`config.mk`:
```
export PLATFORM = ihp-sg13g2
export DESIGN_NAME = lane_stream_packer
export DESIGN_NICKNAME = d
export VERILOG_FILES = /design/src/rtl/lane_stream_packer.sv
export SDC_FILE = /design/constraint.sdc
export NUM_CORES = 1
export LEC_CHECK = 0
export BUFFER_PORTS_ARGS = -buffer_cell sg13g2_buf_2
export CAP_MARGIN = 5
export CORE_UTILIZATION = 50
export DETAILED_ROUTE_END_ITERATION = 16
export GPL_TIMING_DRIVEN = 0
export PLACE_DENSITY = 0.76
export SLEW_MARGIN = 20
export SYNTH_ARGS = -nofsm -noshare
export SYNTH_HDL_FRONTEND = slang
export SYNTH_SLANG_ARGS = --single-unit
```
`constraint.sdc`:
```
create_clock -name clk -period 3.15 [get_ports clk]
set_clock_uncertainty 0.05 [all_clocks]
set_input_delay 0 -clock clk [delete_from_list [all_inputs] [get_ports clk]]
set_output_delay 0 -clock clk [all_outputs]
set_load 0.1 [all_outputs]
```
`src/rtl/lane_stream_packer.sv`:
```
// Packs a valid/ready stream of 12-bit lanes into 96-bit words for the lane shifter,
// adding pad lanes to short packets so the emitted shift never exceeds MAX_SHIFT.
module lane_stream_packer #(
    parameter int LANE_W    = 12,
    parameter int LANES     = 8,
    parameter int SHIFT_W   = 3,
    parameter int MAX_SHIFT = 5
) (
    input  logic                      clk,
    input  logic                      rst_n,
    input  logic                      s_valid,
    output logic                      s_ready,
    input  logic [LANE_W-1:0]         s_lane,
    input  logic                      s_last,
    input  logic [LANE_W-1:0]         s_pad,
    output logic                      m_valid,
    input  logic                      m_ready,
    output logic [LANE_W*LANES-1:0]   m_word,
    output logic [SHIFT_W-1:0]        m_shift,
    output logic [LANE_W-1:0]         m_fill,
    output logic [3:0]                m_lanes,
    output logic [1:0]                fsm_state
);

    localparam int WORD_W = LANE_W * LANES;
    localparam int CNT_W  = 4;

    localparam logic [1:0] ST_FILL = 2'd0;
    localparam logic [1:0] ST_PAD  = 2'd1;
    localparam logic [1:0] ST_HOLD = 2'd2;

    localparam logic [CNT_W-1:0]   LANES_C    = CNT_W'(LANES);
    // Fewest lanes a word may carry before the shift would exceed MAX_SHIFT.
    localparam logic [CNT_W-1:0]   MIN_SPAN   = CNT_W'(LANES - MAX_SHIFT);
    localparam logic [SHIFT_W-1:0] MAX_SHIFT_C = SHIFT_W'(MAX_SHIFT);

    // Handshakes: a transfer happens on a rising edge where valid and ready are
    // both high; a source holds its payload stable until that edge.

    logic [1:0]         state;
    logic [CNT_W-1:0]   cnt;
    logic [WORD_W-1:0]  word;
    logic [LANE_W-1:0]  pad_q;
    logic [CNT_W-1:0]   lanes_q;
    logic [SHIFT_W-1:0] shift_q;

    logic [CNT_W-1:0]   cnt_inc;
    logic [CNT_W-1:0]   short_shift;

    assign cnt_inc     = cnt + 1'b1;
    assign short_shift = LANES_C - cnt_inc;

    always_ff @(posedge clk) begin
        if (!rst_n) begin
            state   <= ST_FILL;
            cnt     <= '0;
            word    <= '0;
            pad_q   <= '0;
            lanes_q <= '0;
            shift_q <= '0;
        end else begin
            case (state)
                ST_FILL: begin
                    if (s_valid) begin
                        word <= {word[WORD_W-LANE_W-1:0], s_lane};
                        cnt  <= cnt_inc;
                        if (s_last) begin
                            pad_q <= s_pad;
                        end
                        if (cnt_inc == LANES_C) begin
                            state   <= ST_HOLD;
                            shift_q <= '0;
                            lanes_q <= cnt_inc;
                        end else if (s_last && cnt_inc >= MIN_SPAN) begin
                            state   <= ST_HOLD;
                            shift_q <= short_shift[SHIFT_W-1:0];
                            lanes_q <= cnt_inc;
                        end else if (s_last) begin
                            state   <= ST_PAD;
                            lanes_q <= cnt_inc;
                        end
                    end
                end
                ST_PAD: begin
                    // Pad lanes equal the fill, so the shifter result matches a full left-align.
                    word <= {word[WORD_W-LANE_W-1:0], pad_q};
                    cnt  <= cnt_inc;
                    if (cnt_inc == MIN_SPAN) begin
                        state   <= ST_HOLD;
                        shift_q <= MAX_SHIFT_C;
                    end
                end
                ST_HOLD: begin
                    if (m_ready) begin
                        state   <= ST_FILL;
                        cnt     <= '0;
                        word    <= '0;
                        lanes_q <= '0;
                        shift_q <= '0;
                    end
                end
                default: begin
                    state <= ST_FILL;
                end
            endcase
        end
    end

    assign s_ready   = (state == ST_FILL);
    assign m_valid   = (state == ST_HOLD);
    assign m_word    = word;
    assign m_shift   = shift_q;
    assign m_fill    = pad_q;
    assign m_lanes   = lanes_q;
    assign fsm_state = state;

endmodule
```
`ihp-sg13g2_excerpts/config.mk`:
```
# Excerpt of ihp-sg13g2/config.mk
# The design's config.mk overrides what is set with ?=.
export DONT_USE_CELLS += \
sg13g2_lgcp_1 \
sg13g2_sighold \
sg13g2_slgcp_1 \
sg13g2_dfrbp_2
export CORE_MARGIN ?= 17.5
export PLACE_DENSITY ?= 0.65
export MIN_ROUTING_LAYER    ?= Metal2
export MAX_ROUTING_LAYER    ?= Metal5
```
`ihp-sg13g2_excerpts/tech.lef`:
```
# Excerpt of ihp-sg13g2/lef/sg13g2_tech.lef
LAYER Metal2
  TYPE ROUTING ;
  DIRECTION VERTICAL ;
  PITCH 0.48 ;
  WIDTH 0.20 ;
END Metal2
LAYER Metal3
  TYPE ROUTING ;
  DIRECTION HORIZONTAL ;
  PITCH 0.42 ;
  WIDTH 0.20 ;
END Metal3
LAYER Metal4
  TYPE ROUTING ;
  DIRECTION VERTICAL ;
  PITCH 0.48 ;
  WIDTH 0.20 ;
END Metal4
LAYER Metal5
  TYPE ROUTING ;
  DIRECTION HORIZONTAL ;
  PITCH 0.42 ;
  WIDTH 0.20 ;
END Metal5
# Excerpt of ihp-sg13g2/lef/sg13g2_stdcell.lef
SITE CoreSite
  CLASS CORE ;
  SIZE 0.48 BY 3.78 ;
END CoreSite
```
`ihp-sg13g2_excerpts/setRC.tcl`:
```
# Excerpt of ihp-sg13g2/setRC.tcl
# kohm/um and pF/um, for estimates until the routed wires are extracted.
set_layer_rc -layer Metal2 -resistance 2.53519E-03 -capacitance 1.69121E-04
set_layer_rc -layer Metal3 -resistance 1.54329E-03 -capacitance 1.82832E-04
set_layer_rc -layer Metal4 -resistance 6.31424E-04 -capacitance 1.66454E-04
set_layer_rc -layer Metal5 -resistance 6.84051E-04 -capacitance 8.57431E-05
set_wire_rc -signal -resistance 2.07259E-03 -capacitance 1.73072E-04
set_wire_rc -clock -resistance 2.48603E-03 -capacitance 1.44812E-04
```
`ihp-sg13g2_excerpts/cells.lib`:
```
/* Parts of the Liberty data used for synthesis and timing (excerpt, values as in the source).
   Cells: for some kinds of gate, the type with the most total area after synthesis (run 1). It also
   covers part of the worst setup path after layout (run 1). Delay tables are given for some arcs of
   that path, cut to the rows and columns near its slews and loads. The other tables are samples,
   cut to their first index points. Everything else is left out. */
/* ihp-sg13g2/lib/sg13g2_stdcell_typ_1p20V_25C.lib */
library (sg13g2_stdcell_typ_1p20V_25C) {
  delay_model : table_lookup;
  capacitive_load_unit (1,pf);
  leakage_power_unit : "1pW";
  time_unit : "1ns";
  voltage_unit : "1V";
  nom_temperature : 25;
  nom_voltage : 1.2;
  operating_conditions (sg13g2_stdcell_typ_1p20V_25C) {
    process : 1;
    temperature : 25;
    voltage : 1.2;
  }
  power_lut_template (POWER_7x7ds1) {
    variable_1 : input_transition_time;
    variable_2 : total_output_net_capacitance;
  }
  lu_table_template (TIMING_DELAY_7x7ds1) {
    variable_1 : input_net_transition;
    variable_2 : total_output_net_capacitance;
  }
  power_lut_template (passive_POWER_7x1ds1) {
    variable_1 : input_transition_time;
  }
  cell (sg13g2_a21oi_2) {
    area : 14.5152;
    cell_leakage_power : 228.946;
    pin (Y) {
      direction : "output";
      function : "!((A1*A2)+B1)";
      timing () {
        related_pin : "A1";
        timing_sense : negative_unate;
        timing_type : combinational;
        cell_rise (TIMING_DELAY_7x7ds1) {
          index_1 ("0.0186, 0.0966");
          index_2 ("0.001, 0.0468, 0.078");
          values ( \
            "0.0426892, 0.17852, 0.269002", \
            "0.0672979, 0.210893, 0.301835" \
          );
        }
      }
      internal_power () {
        related_pin : "B1";
        rise_power (POWER_7x7ds1) {
          index_1 ("0.0186, 0.0966, 0.174");
          index_2 ("0.001, 0.0468");
          values ( \
            "0.00431505, 0.00530775", \
            "0.00430171, 0.00487837", \
            "0.00475726, 0.00464051" \
          );
        }
      }
    }
    pin (A1) {
      direction : "input";
      capacitance : 0.00581304;
    }
    pin (A2) {
      direction : "input";
      capacitance : 0.00608028;
    }
    pin (B1) {
      direction : "input";
      capacitance : 0.00564011;
    }
  }
  cell (sg13g2_buf_2) {
    area : 9.072;
    pin (X) {
      direction : "output";
      function : "A";
      timing () {
        related_pin : "A";
        timing_sense : positive_unate;
        timing_type : combinational;
        cell_rise (TIMING_DELAY_7x7ds1) {
          index_1 ("0.0186, 0.0966");
          index_2 ("0.001, 0.0468");
          values ( \
            "0.0560683, 0.126202", \
            "0.0935084, 0.164723" \
          );
        }
      }
    }
    pin (A) {
      direction : "input";
      capacitance : 0.00261926;
    }
  }
  cell (sg13g2_dfrbpq_1) {
    area : 48.9888;
    cell_leakage_power : 510.516;
    pin (Q) {
      direction : "output";
      function : "IQ";
      timing () {
        related_pin : "CLK";
        timing_sense : non_unate;
        timing_type : rising_edge;
        cell_fall (TIMING_DELAY_7x7ds1) {
          index_1 ("0.0186, 0.0966");
          index_2 ("0.001, 0.0234");
          values ( \
            "0.154285, 0.209118", \
            "0.191894, 0.246853" \
          );
        }
      }
    }
    pin (CLK) {
      direction : "input";
      capacitance : 0.00276968;
      internal_power () {
        rise_power (passive_POWER_7x1ds1) {
          index_1 ("0.0186, 0.0966, 0.174");
          values ( \
            "0.0110468, 0.0106605, 0.0106869" \
          );
        }
      }
    }
    pin (D) {
      direction : "input";
      capacitance : 0.00141962;
    }
    pin (RESET_B) {
      direction : "input";
      capacitance : 0.00508666;
    }
    ff (IQ,IQN) {
      clear : "RESET_B'";
      clocked_on : "CLK";
      next_state : "D";
    }
  }
  cell (sg13g2_nand2_2) {
    area : 10.8864;
    cell_leakage_power : 160.595;
    pin (Y) {
      direction : "output";
      function : "!(A*B)";
      timing () {
        related_pin : "B";
        timing_sense : negative_unate;
        timing_type : combinational;
        cell_fall (TIMING_DELAY_7x7ds1) {
          index_1 ("0.0966, 0.174, 0.3294, 0.6408");
          index_2 ("0.001, 0.0468");
          values ( \
            "0.0573555, 0.170153", \
            "0.0707263, 0.201703", \
            "0.0874377, 0.253501", \
            "0.109149, 0.33448" \
          );
        }
      }
    }
    pin (A) {
      direction : "input";
      capacitance : 0.00559162;
    }
    pin (B) {
      direction : "input";
      capacitance : 0.00571313;
    }
  }
  cell (sg13g2_or2_1) {
    area : 9.072;
    pin (X) {
      direction : "output";
      function : "(A+B)";
      timing () {
        related_pin : "A";
        timing_sense : positive_unate;
        timing_type : combinational;
        cell_fall (TIMING_DELAY_7x7ds1) {
          index_1 ("0.0186, 0.0966, 0.174, 0.3294");
          index_2 ("0.001, 0.0234");
          values ( \
            "0.0927283, 0.157376", \
            "0.122088, 0.187558", \
            "0.142595, 0.209748", \
            "0.172335, 0.242905" \
          );
        }
      }
    }
    pin (A) {
      direction : "input";
      capacitance : 0.00246875;
    }
    pin (B) {
      direction : "input";
      capacitance : 0.00229712;
    }
  }
}
```
## Yosys cells after proc, flatten, opt, wreduce, memory -nomap -nowiden

Index checks and enable logic that the tools add are counted.

- Add/sub/neg operators: 2
- Order comparisons: 1
- Equal/unequal tests: 9
- Mux-type cells: 24
- Reductions and logical operators: 9

Operator list:

| kind | number |
|---|---|
| $pmux W96 S3 | 1 |
| $mux W96 | 2 |
| $mux W4 | 6 |
| $mux W3 | 5 |
| $mux W2 | 6 |
| $pmux W4 S3 | 1 |
| $pmux W3 S3 | 1 |
| $pmux W4 S2 | 1 |
| $reduce_and A4 Y1 | 2 |
| $pmux W2 S3 | 1 |
| $reduce_and A3 Y1 | 2 |
| $reduce_and A5 Y1 | 1 |
| $add A4 B1 Y4 const B | 1 |
| $eq A4 B2 Y1 const B | 1 |
| $eq A4 B4 Y1 const B | 1 |
| $ge A4 B2 Y1 const B | 1 |
| $ne A2 B2 Y1 const B | 2 |
| $ne A4 B1 Y1 const B | 1 |
| $ne A3 B1 Y1 const B | 1 |
| $reduce_bool A3 Y1 | 1 |
| $sub A1 B3 Y3 const A | 1 |
| $eq A2 B1 Y1 const B | 1 |
| $eq A2 B2 Y1 const B | 1 |
| $logic_not A2 Y1 | 1 |
| 3 further kinds | 3 |

- Flip-flop bits (word level): 121
- Output and inout port bits: 119
- Logic and storage cells: 51

## Depth between registers and ports, before layout

Gate-level depths: netlist (run 1).

- Depth in word-level cells: 7
- Mapped depth: 9

## Worst setup path before layout (run 1)

Ideal clock, no wire load.

- Path kind: reg2reg
- Start: register state[1], in the netlist fsm_state[1]
- End: register word[10], in the netlist m_word[10]
- Setup time: 0.128 ns
- Arrival: 1.640 ns
- Required time: 2.972 ns
- Slack: 1.332 ns
- Stages on the path, launching flop included: 8
- Buffers on the path: 3
- Cells stage by stage: dfrbpq_1 nor2b_2 a22oi_1 buf_2 buf_16 buf_16 a221oi_1 nor3_2

- Longest elaborated chain between the ends: 3

RTL lines:

| what | RTL line | source |
|---|---|---|
| start: declaration | 40 | `logic [1:0] state;` |
| start signal: assignment | 55 | `state <= ST_FILL;` |
| start signal: assignment | 71 | `state <= ST_HOLD;` |
| start signal: assignment | 75 | `state <= ST_HOLD;` |
| $eq A2 B2 Y1 (*) | -- |  |
| named net m_valid | 16 | `output logic m_valid,` |
| $ne A2 B1 Y1 (no line) or $reduce_bool A3 Y1 (tied branches) | -- |  |
| $reduce_and A3 Y1 (no line) | -- |  |
| end signal: assignment | 65 | `word <= {word[WORD_W-LANE_W-1:0], s_lane};` |
| end signal: assignment | 86 | `word <= {word[WORD_W-LANE_W-1:0], pad_q};` |
| end: declaration | 42 | `logic [WORD_W-1:0] word;` |

Mark *: on every way through the listed nets, which the timed path passes. The rest lies on a longest branch.
A chain may end at the register's enable or synchronous reset.

## Worst setup path in the final report (run 1)

- Start: register state[0], in the netlist fsm_state[0]
- End: register word[86], in the netlist m_word[86]

- Longest elaborated chain between the ends: 3

RTL lines:

| what | RTL line | source |
|---|---|---|
| $eq A2 B2 Y1 (tied with other cells) | 62 | `case (state)` |
| $ne A2 B1 Y1 (no line) (tied with other cells) | -- |  |
| $reduce_and A3 Y1 (no line) | -- |  |

Several ways; a longest one is shown, not always the timed one.

## The excerpt's cells in the synthesized netlist (run 1)

Cells by type:

| library cell | number | area (um2) |
|---|---|---|
| dfrbpq_1 | 121 | 5927.6 |
| a21oi_2 | 83 | 1204.8 |
| nand2_2 | 84 | 914.5 |
| buf_2 | 5 | 45.4 |
| or2_1 | 2 | 18.1 |
| other types (31) | 297 | 3490.9 |
| total | 592 | 11601.2 |

## Cell delays on the worst setup path of the routed design (run 1)

Loads are pin plus wire capacitance. Wire resistance can move a delay away from a plain table lookup.

- Path kind: reg2reg
- Clock arrival at the launching flip-flop: 0.3640 ns

Arc by arc:

| library cell | pins | edge in and out | input wire delay (ns) | input slew (ns) | load capacitance (pF) | cell delay (ns) |
|---|---|---|---|---|---|---|
| dfrbpq_1 | CLK->Q | rise->fall | 0.0000 | 0.0226 | 0.0215 | 0.2062 |
| buf_16 | A->X | fall->fall | 0.0003 | 0.0736 | 0.0180 | 0.0923 |
| buf_1 | A->X | fall->fall | 0.0001 | 0.0213 | 0.0468 | 0.1607 |
| or2_1 | A->X | fall->fall | 0.0008 | 0.1491 | 0.0039 | 0.1447 |
| buf_4 | A->X | fall->fall | 0.0000 | 0.0321 | 0.0421 | 0.0969 |
| a22oi_1 | B1->Y | fall->rise | 0.0001 | 0.0457 | 0.0031 | 0.0802 |
| buf_2 | A->X | rise->rise | 0.0000 | 0.0692 | 0.0321 | 0.1282 |
| buf_16 | A->X | rise->rise | 0.0005 | 0.0753 | 0.0310 | 0.0893 |
| buf_1 | A->X | rise->rise | 0.0002 | 0.0241 | 0.1646 | 0.5092 |
| buf_16 | A->X | rise->rise | 0.0021 | 0.6679 | 0.0186 | 0.2095 |
| buf_1 | A->X | rise->rise | 0.0002 | 0.0468 | 0.0647 | 0.2419 |
| nand2_2 | B->Y | rise->fall | 0.0014 | 0.2671 | 0.0111 | 0.1143 |
| a21oi_2 | A1->Y | fall->rise | 0.0002 | 0.0710 | 0.0036 | 0.0673 |

- Arrival: 2.5106 ns
- Required time: 3.3359 ns
- Slack: 0.8253 ns

==> results of run 1 <==
[cell type report]
cell class / count / area, um^2 / area share
inverters: 11 / 61.7 / 0.00380
plain buffers: 57 / 965 / 0.0595
repair buffers: 230 / 2210 / 0.136
clock inverters: 7 / 38.1 / 0.00235
tie cells: 121 / 878 / 0.0541
multi-input cells: 402 / 4640 / 0.286
flip-flops and latches: 121 / 5930 / 0.365
clock buffers: 49 / 1500 / 0.0927
[per-layer routing]
metal | GRT usage | vias to the layer above | part of all wire
Metal5 | 0 | - | 0
Metal4 | 0.00239 | 0 | 0.035
Metal3 | 0.155 | 149 | 0.42
Metal2 | 0.273 | 2521 | 0.55
Metal1 | - | 2855 | -
[state kept, by name (all words and copies together), names as in the netlist]
name       flops
m_shift        3
m_word        96
fsm_state      2
m_lanes        4
cnt            4
m_fill        12
[per-stage QoR]
stage | instance area [um^2] | power [mW] | hold slack, ns | instances
3_5_place_dp | 14200 | 2.86 | 0.159 | 911
3_3_place_gp | 13800 | 2.82 | 0.180 | 857
6_report | 16200 | 4.99 | 0.223 | 998
2_1_floorplan | 12500 | 2.70 | 0.0507 | 712
4_1_cts | 16200 | 5.00 | 0.193 | 998
5_1_grt | 16200 | 5.13 | 0.217 | 998
[cells in the final DEF, fill, tap and decap left out, types with 2 or more instances in the layout]
master and instances:
nor3_1 9, buf_2 150, buf_8 36, dlygate4sd3_1 31
nor3_2 5, or2_1 2, buf_16 28, buf_1 86
a21oi_1 11, and2_1 16, nand2_1 5, nor2_1 17
a221oi_1 17, dfrbpq_1 121, o21ai_1 13, nand4_1 5
tiehi 121, a21o_1 2, nand3b_1 2, inv_1 17
nor2_2 3, nand3_1 87, mux2_1 26, nand2b_1 6
buf_4 5, a21oi_2 83, nand2_2 84
[worst max-delay path, delay by kind of cell (launching register included)]
kind	cells	cell delay, ns
buf+inv	8	1.53
simple gates	2	0.25
flops	1	0.21
compound gates	2	0.15
[path summary, 6_finish.rpt]
kind                                                 from                 endpoint  cells after the start
worst max-delay path            fsm_state[0]$_SDFFE_PN0P_  m_word[86]$_SDFFE_PN0P_                     12
worst min-delay path                             s_pad[2]   m_fill[2]$_SDFFE_PN0P_                      4
worst max register to register  fsm_state[0]$_SDFFE_PN0P_  m_word[86]$_SDFFE_PN0P_                     12
worst min register to register    m_word[90]$_SDFFE_PN0P_  m_word[90]$_SDFFE_PN0P_                      2
[logic make-up (layout without fill, tap and decap cells)]
family          count (synthesis)  after routing  synth area share
buf+inv                        68            354            0.0885
mux                            26             26            0.0407
xor+xnor                        2              2           0.00250
flops                         121            121             0.511
other cells                     1            121          0.000626
simple gates                  247            247             0.210
compound gates                127            127             0.147
[cell usage after synthesis]
| cell | number | share of area |
|---|---|---|
| a21o_1 | 2 | 0.0022 |
| a21oi_1 | 11 | 0.0086 |
| a21oi_2 | 83 | 0.10 |
| a221oi_1 | 17 | 0.021 |
| a22oi_1 | 1 | 0.00094 |
| and2_1 | 16 | 0.013 |
| and3_2 | 1 | 0.0011 |
| and4_1 | 1 | 0.0013 |
| buf_1 | 32 | 0.020 |
| buf_16 | 12 | 0.047 |
| buf_2 | 5 | 0.0039 |
| buf_4 | 5 | 0.0063 |
| buf_8 | 3 | 0.0061 |
| dfrbpq_1 | 121 | 0.51 |
| inv_1 | 10 | 0.0047 |
| inv_2 | 1 | 0.00063 |
| mux2_1 | 26 | 0.041 |
| nand2_1 | 5 | 0.0031 |
| nand2_2 | 84 | 0.079 |
| nand2b_1 | 6 | 0.0047 |
| nand3_1 | 87 | 0.068 |
| nand3b_1 | 2 | 0.0022 |
| nand4_1 | 5 | 0.0047 |
| nor2_1 | 17 | 0.011 |
| nor2_2 | 3 | 0.0028 |
| nor2b_1 | 1 | 0.00078 |
| nor2b_2 | 1 | 0.0011 |
| nor3_1 | 9 | 0.0070 |
| nor3_2 | 5 | 0.0070 |
| o21ai_1 | 13 | 0.010 |
| or2_1 | 2 | 0.0016 |
| or3_1 | 1 | 0.0011 |
| or4_1 | 1 | 0.0013 |
| tiehi | 1 | 0.00063 |
| xnor2_1 | 1 | 0.0013 |
| xor2_1 | 1 | 0.0013 |
[power breakdown]
part | switching, mW | internal, mW | total, mW
Sequential | 0.0370 | 2.16 | 2.20
Clock | 0.601 | 1.51 | 2.11
Combinational | 0.445 | 0.241 | 0.686
Total | 1.08 | 3.91 | 4.99
[repair_timing]
action | in CTS | in global routing
setup buffers | 0 | 0
hold buffers | 31 | 0
resized for setup | 0 | 0
endpoints found under the hold margin | 34 | 0
endpoints found under the setup margin | 0 | 0
==> impl_metrics.json, run 1 <==
{
  "max_cap_viol_count": 0,
  "outcome": "finished, violations left",
  "clk_pin_slew_ns": 0.02,
  "dieArea_mm2": 0.0351,
  "final_util": 0.726,
  "via_count": 5525,
  "route.final.wire_length_um": 27200,
  "ys_warn_count": 1,
  "nets": 1022,
  "min_period_ns": 2.32,
  "worstSetupEndpointType": "flip-flop",
  "cts_buffer_depth": 3,
  "grt_pass1_vias": 5851,
  "worst_pin_slew_ns": 0.668,
  "yosysSeqAreaShare": 0.511,
  "tns_ns": 0,
  "worst_slack_ns": 0.825,
  "slew_headroom": 0.734,
  "startpoint_type": "flip-flop",
  "peakVddDrop_v": 0.00770,
  "antenna_cells": 0,
  "reg2reg_slack_ns": 0.83,
  "antenna_found_initial": 0,
  "critPathArrivalTime_ns": 2.51,
  "die_y_um": 187,
  "synthCells": 592,
  "avgViaCountPerCell": 5.54,
  "wl_metal2_um": 14900,
  "drv_fanout": 1,
  "io_buffers": 145,
  "synth_area_per_cell_um2": 19.6,
  "wl_per_cell_um": 27.3,
  "start_util": 0.519,
  "grt_max_degree": 17,
  "power_density_mw_per_mm2": 308,
  "cts_root_buffer": "buf_8",
  "core_mm2": 0.0224,
  "grt_pass1_wl_um": 42300,
  "ys_seq_elements": 121,
  "fill_cells": 991,
  "min_period_over_period": 0.738,
  "clock-sinks": 121,
  "max_freq_ghz": 0.430,
  "finalHoldViolCount": 0,
  "h-tree-depth": 5,
  "drv_slew": 0,
  "route.metal4.wl_um": 958,
  "io_pins": 148,
  "area_growth_pct": 39.9,
  "cts_tree": "built",
  "drive_gt1_frac": 0.398,
  "setup_viol": 0,
  "crit_required_ns": 3.34,
  "worst-setup-path-type": "flip-flop to flip-flop",
  "p_leak_nw": 521,
  "dp_slack_ns": 0.840,
  "grt-ovfl-total": 0,
  "worstPathMaxFanout": 8,
  "track_usage": 0.104,
  "yosys.cell_types.count": 36,
  "dr.pass1.iters": 4,
  "dp_hpwl_um": 20700,
  "violations": "fanout limit",
  "hold_path_class": "input pin to flip-flop",
  "worstPathCellList": "buf_16 -> buf_1 -> or2_1 -> buf_4 -> a22oi_1 -> buf_2 -> buf_16 -> buf_1 -> buf_16 -> buf_1 -> nand2_2 -> a21oi_2",
  "critPathMaxStageDelay_ns": 0.51,
  "drt-initial-drc-count": 332,
  "fp.dieW_um": 187,
  "drc": 0,
  "detail-route-antenna-nets": 0,
  "rows": 39,
  "rsz0062_at_grt": "no",
  "cts_buffers": 49,
  "crit_path_top_delay_cell": "buf_1",
  "synth_area_mm2": 0.0116,
  "worstSkewPairLatency_ns": 0.37,
  "gp_congestion": 0.553,
  "taps": 0,
  "route.metal3.wl_um": 11400
}
Power figures use the tool's default switching activity.
==> run 2: changes to the inputs <==
PLACE_DENSITY = 0.79   (was 0.76)
clock period = 2.1 ns   (was 3.15 ns; I/O delays follow)
==> run 2 against run 1 <==
Net effect: the flow still finishes with violations (fanout limit); via count rose by 2.1%; utilization barely moved; fmax rose by 20%; sequential cell count did not move; sequential share of layout area barely moved; non-clock buffer count fell by 1; total power rose by 51%; cell count fell by 0.10%; worst setup slack got worse by 0.66 ns; combinational power rose by 50%; die area did not move; count of clock-buffer cells in the layout did not move; largest cell class unchanged; largest power group unchanged.
==> impl_metrics.json, run 2 (synthesis gave the netlist of run 1 again) <==
{
  "grt_pass1_wl_um": 43900,
  "die_y_um": 187,
  "p_leak_nw": 524,
  "h-tree-depth": 5,
  "mostFrequentLayoutCells": "buf_2, dfrbpq_1, tiehi",
  "tns_ns": 0,
  "fp.dieW_um": 187,
  "worstSetupEndpointType": "flip-flop",
  "start_util": 0.519,
  "clock-sinks": 121,
  "wl_per_cell_um": 28.6,
  "cts_tree": "built",
  "drv_fanout": 1,
  "drive_gt1_frac": 0.399,
  "timing.rr.start": "fsm_state[0]$_SDFFE_PN0P_",
  "crit_cells": 12,
  "drt-initial-drc-count": 280,
  "detail-route-antenna-nets": 0,
  "cts_root_buffer": "buf_8",
  "antenna_cells": 0,
  "worst_slack_ns": 0.162,
  "crit_end": "m_word[11]$_SDFFE_PN0P_",
  "max_cap_viol_count": 0,
  "io_pins": 148,
  "critPathArrivalTime_ns": 2.12,
  "crit_path_top_delay_cell": "buf_1",
  "max_freq_ghz": 0.516,
  "reg2reg_to": "m_word[11]$_SDFFE_PN0P_",
  "core_mm2": 0.0224,
  "stdcell_count": 997,
  "cts_buffer_depth": 3,
  "peakVddDrop_v": 0.00445,
  "violations": "fanout limit",
  "reg2reg_depth": 12,
  "worst_setup_path_startpoint": "fsm_state[0]$_SDFFE_PN0P_",
  "grt-ovfl-total": 0,
  "nets": 1021,
  "finalHoldViolCount": 0,
  "critPathMaxStageDelay_ns": 0.22,
  "mostFrequentLayoutCell": "buf_2",
  "worstSkewPairLatency_ns": 0.37,
  "taps": 0,
  "cp_num_buf_inv": 8,
  "route.metal4.wl_um": 1140,
  "min_period_over_period": 0.923,
  "avgViaCountPerCell": 5.66,
  "via_count": 5643,
  "critPathMostFrequentCell": "buf_16",
  "worstPathMaxFanout": 8,
  "worstPathCellList": "buf_16 -> buf_1 -> or2_1 -> buf_4 -> a22oi_1 -> buf_2 -> buf_16 -> buf_4 -> buf_16 -> buf_1 -> a221oi_1 -> nor3_2",
  "total_power_mw": 7.52,
  "antenna_found_initial": 0,
  "route.final.wire_length_um": 28500,
  "grt_pass1_vias": 5989,
  "worst-setup-path-type": "flip-flop to flip-flop",
  "clk_pin_slew_ns": 0.02,
  "dieArea_mm2": 0.0351,
  "routed.top_layer": "Metal5",
  "worst_pin_slew_ns": 0.309,
  "cts_buffers": 49,
  "min_period_ns": 1.94,
  "wl_metal2_um": 15700,
  "startpoint_type": "flip-flop",
  "largest_reg_flops": 96,
  "slew_headroom": 0.877,
  "dp_hpwl_um": 20800,
  "outcome": "finished, violations left",
  "crit_required_ns": 2.29,
  "cp_top_family": "buffers and inverters",
  "power_density_mw_per_mm2": 463,
  "dp_slack_ns": -0.227,
  "post-cts-setup-buffer-count": 0,
  "drv_slew": 0,
  "grt_max_degree": 17,
  "drc": 0,
  "rows": 39,
  "track_usage": 0.109,
  "gp_congestion": 0.575,
  "setup_viol": 0,
  "fill_cells": 965,
  "rsz0062_at_grt": "no",
  "area_growth_pct": 39.8,
  "io_buffers": 145,
  "dp.cells": 911,
  "dr.pass1.iters": 4,
  "reg2reg_slack_ns": 0.16,
  "hold_path_class": "input pin to flip-flop",
  "route.metal3.wl_um": 11700
}
run 2: changes by cell type in the layout (fill, tap and decap cells not counted), sizes merged:
cell / change
dlygate4sd3: -1
run 2: worst min-delay path by stage:
| stage | endpoint | slack (ns) | from | depth (start not counted) |
|---|---|---|---|---|
| detailed placement | m_lanes[3]$_SDFFE_PN0P_ | 0.16 | rst_n | 3 |
| CTS | m_fill[6]$_SDFFE_PN0P_ | 0.20 | s_pad[6] | 4 |
| global route | m_fill[6]$_SDFFE_PN0P_ | 0.22 | s_pad[6] | 4 |
| finish | m_fill[9]$_SDFFE_PN0P_ | 0.23 | s_pad[9] | 4 |
| global placement | m_lanes[3]$_SDFFE_PN0P_ | 0.18 | s_valid | 3 |
| floorplan | m_lanes[3]$_SDFFE_PN0P_ | 0.05 | s_valid | 2 |
run 2: cell type report:
class | count | area (um^2) | share of cell area
repair buffers | 229 | 2200 | 0.136
inverters | 11 | 61.7 | 0.00380
flip-flops and latches | 121 | 5930 | 0.365
clock inverters | 7 | 38.1 | 0.00235
multi-input cells | 402 | 4640 | 0.286
plain buffers | 57 | 965 | 0.0595
tie cells | 121 | 878 | 0.0541
clock buffers | 49 | 1500 | 0.0927
run 2: power breakdown:
| group | internal, mW | total (mW) | switching [mW] |
|---|---|---|---|
| clock | 2.26 | 3.19 | 0.930 |
| combinational | 0.348 | 1.03 | 0.679 |
| sequential | 3.24 | 3.30 | 0.0565 |
run 2: worst register-to-register path, delay by kind of cell, from the launching register on:
kind / cells / stage delay [ns]
AOI/OAI and AO/OA: 2 / 0.21
buffers and inverters: 8 / 1.11
DFF: 1 / 0.21
and+or+nand+nor: 2 / 0.23
run 2: stage by stage:
stage / area (um^2) / utilization / hold slack, ns
after floorplan: 12500 / - / 0.0507
after global placement: 13800 / 0.617 / 0.181
after detailed placement: 14200 / 0.634 / 0.157
after CTS: 16200 / 0.725 / 0.201
after global routing: 16200 / 0.725 / 0.217
final: 16200 / 0.725 / 0.226
run 2: repair_timing:
action / 4_1_cts / 5_1_grt
endpoints found under the setup margin: 64 / 64
hold buffers: 30 / 0
gates cloned: 0 / 0
gates resized for setup: 1 / 1
endpoints found under the hold margin: 34 / 0
run 2: per-layer routing:
metal / GRT usage / vias up
Metal4: 0.00477 / 2
Metal3: 0.156 / 174
Metal1: - / 2853
Metal2: 0.293 / 2614
Metal5: 0 / -
==> run 3: changes to the inputs <==
PLACE_DENSITY = 0.77   (was 0.79)
==> run 3 against run 2 <==
Net effect: the run still ends with fanout limit unresolved; critical path depth decreased by 1; total power decreased by 0.29%; via count decreased by 1.4%; highest routed layer unchanged.
==> impl_metrics.json, run 3 (synthesis gave the netlist of run 1 again) <==
{
  "drc": 0,
  "peakVddDrop_v": 0.0127,
  "outcome": "finished, violations left",
  "io_buffers": 145,
  "cts_buffers": 49,
  "stdcell_count": 998,
  "worst_hold_slack_ns": 0.220,
  "switching_power_mw": 1.64,
  "post-cts-setup-buffer-count": 0,
  "pwr-share-clk": 0.424,
  "gp_congestion": 0.566,
  "largest_reg_flops": 96,
  "p_int_mw": 5.85,
  "cts_root_buffer": "buf_8",
  "worst_slack_ns": 0.138,
  "grt_pass1_wl_um": 43200,
  "p_leak_nw": 532,
  "via_count": 5566,
  "setup_viol": 0,
  "worstPathMaxFanout": 8,
  "switching_share": 0.219,
  "worst_setup_path_startpoint": "fsm_state[0]$_SDFFE_PN0P_",
  "dp_slack_ns": -0.236,
  "total_power_mw": 7.49,
  "final_util": 0.726,
  "max_cap_viol_count": 0,
  "finalHoldViolCount": 0,
  "taps": 0,
  "reg2reg_to": "m_word[1]$_SDFFE_PN0P_",
  "crit_end": "m_word[1]$_SDFFE_PN0P_",
  "clk_pin_slew_ns": 0.02,
  "area_growth_pct": 39.9,
  "mostFrequentLayoutCells": "buf_2, dfrbpq_1, tiehi",
  "worst-setup-path-type": "flip-flop to flip-flop",
  "min_period_over_period": 0.934,
  "detail-route-antenna-nets": 0,
  "max_freq_ghz": 0.510,
  "rows": 39,
  "reg2reg_depth": 11,
  "cts_buffer_depth": 3,
  "mostFrequentLayoutCell": "buf_2",
  "drive_gt1_frac": 0.399,
  "io_pins": 148,
  "drt-initial-drc-count": 281,
  "power_density_mw_per_mm2": 462,
  "crit_required_ns": 2.30,
  "timing.rr.start": "fsm_state[0]$_SDFFE_PN0P_",
  "fill_cells": 937,
  "hold_path_class": "input pin to flip-flop",
  "dp_hpwl_um": 20600,
  "dr.pass1.iters": 4,
  "grt_max_degree": 17,
  "track_usage": 0.107,
  "critPathArrivalTime_ns": 2.16,
  "die_y_um": 187,
  "grt-ovfl-total": 0,
  "antenna_cells": 0,
  "startpoint_type": "flip-flop",
  "drv_slew": 0,
  "core_mm2": 0.0224,
  "wl_per_cell_um": 27.9,
  "dp.cells": 911,
  "avgViaCountPerCell": 5.58,
  "min_period_ns": 1.96,
  "seqPwrFrac": 0.440,
  "cts_tree": "built",
  "rsz0062_at_grt": "no",
  "h-tree-depth": 5,
  "worst_pin_slew_ns": 0.302,
  "placed_area_mm2": 0.0142,
  "dieArea_mm2": 0.0351,
  "slew_headroom": 0.880,
  "worstSkewPairLatency_ns": 0.37,
  "fp.dieW_um": 187,
  "tns_ns": 0,
  "reg2reg_slack_ns": 0.14,
  "grt_pass1_vias": 5888,
  "drv_fanout": 1,
  "route.final.wire_length_um": 27800,
  "violations": "fanout limit",
  "worstSetupEndpointType": "flip-flop",
  "combPwrFrac": 0.136,
  "start_util": 0.519,
  "nets": 1022,
  "clock-sinks": 121,
  "antenna_found_initial": 0,
  "fin_area_mm2": 0.0162
}
run 3: changes by cell type in the layout (fill, tap and decap cells not counted):
cell	before	now
dlygate4sd3_1	30	31
run 3: what timing repair did:
action / CTS / global route
cloned: 0 / 0
hold endpoints to repair: 34 / 0
hold buffers: 31 / 0
endpoints found under the setup margin: 64 / 60
gates resized for setup: 1 / 1
run 3: layout make-up:
| cell class | count | area, um^2 | share of cell area |
|---|---|---|---|
| buffer | 57 | 965 | 0.0595 |
| clock buffer | 49 | 1500 | 0.0926 |
| clock inverter | 7 | 38.1 | 0.00235 |
| inverter | 11 | 61.7 | 0.00380 |
| multi-input combinational | 402 | 4640 | 0.286 |
| sequential | 121 | 5930 | 0.365 |
| tie | 121 | 878 | 0.0541 |
| timing repair buffer | 230 | 2220 | 0.137 |
run 3: worst min path at each step:
stage / slack, ns / start / cells past startpoint / end
final: 0.22 / s_pad[2] / 4 / m_fill[2]$_SDFFE_PN0P_
after global routing: 0.21 / s_pad[11] / 4 / m_fill[11]$_SDFFE_PN0P_
after floorplan: 0.05 / s_valid / 2 / m_lanes[3]$_SDFFE_PN0P_
after CTS: 0.20 / s_pad[6] / 4 / m_fill[6]$_SDFFE_PN0P_
after detailed placement: 0.16 / rst_n / 3 / m_lanes[3]$_SDFFE_PN0P_
after global placement: 0.18 / s_valid / 3 / m_lanes[3]$_SDFFE_PN0P_
run 3: layer usage:
layer / wire length (um) / track usage / up-vias
Metal1: - / - / 2859
Metal2: 15400 / 0.284 / 2555
Metal3: 11600 / 0.157 / 150
Metal4: 875 / 0.00214 / 2
Metal5: 4 / 0 / -
run 3: power groups by stage:
stage / clock, mW / combinational, mW / sequential [mW]
after global routing: 3.33 / 1.08 / 3.30
after floorplan: 0 / 0.472 / 3.58
after global placement: 0 / 0.913 / 3.31
after CTS: 3.20 / 1.01 / 3.29
final: 3.18 / 1.02 / 3.29
after detailed placement: 0 / 0.977 / 3.32
run 3: critical path, cell delays in order (launching register included):
cell and delay [ns]:
dfrbpq_1 0.22, buf_16 0.10, buf_1 0.19, or2_1 0.14, buf_4 0.12, a22oi_1 0.06, buf_2 0.12, buf_8 0.09
buf_1 0.16, a221oi_1 0.15, nor3_1 0.07, dlygate4sd3_1 0.39
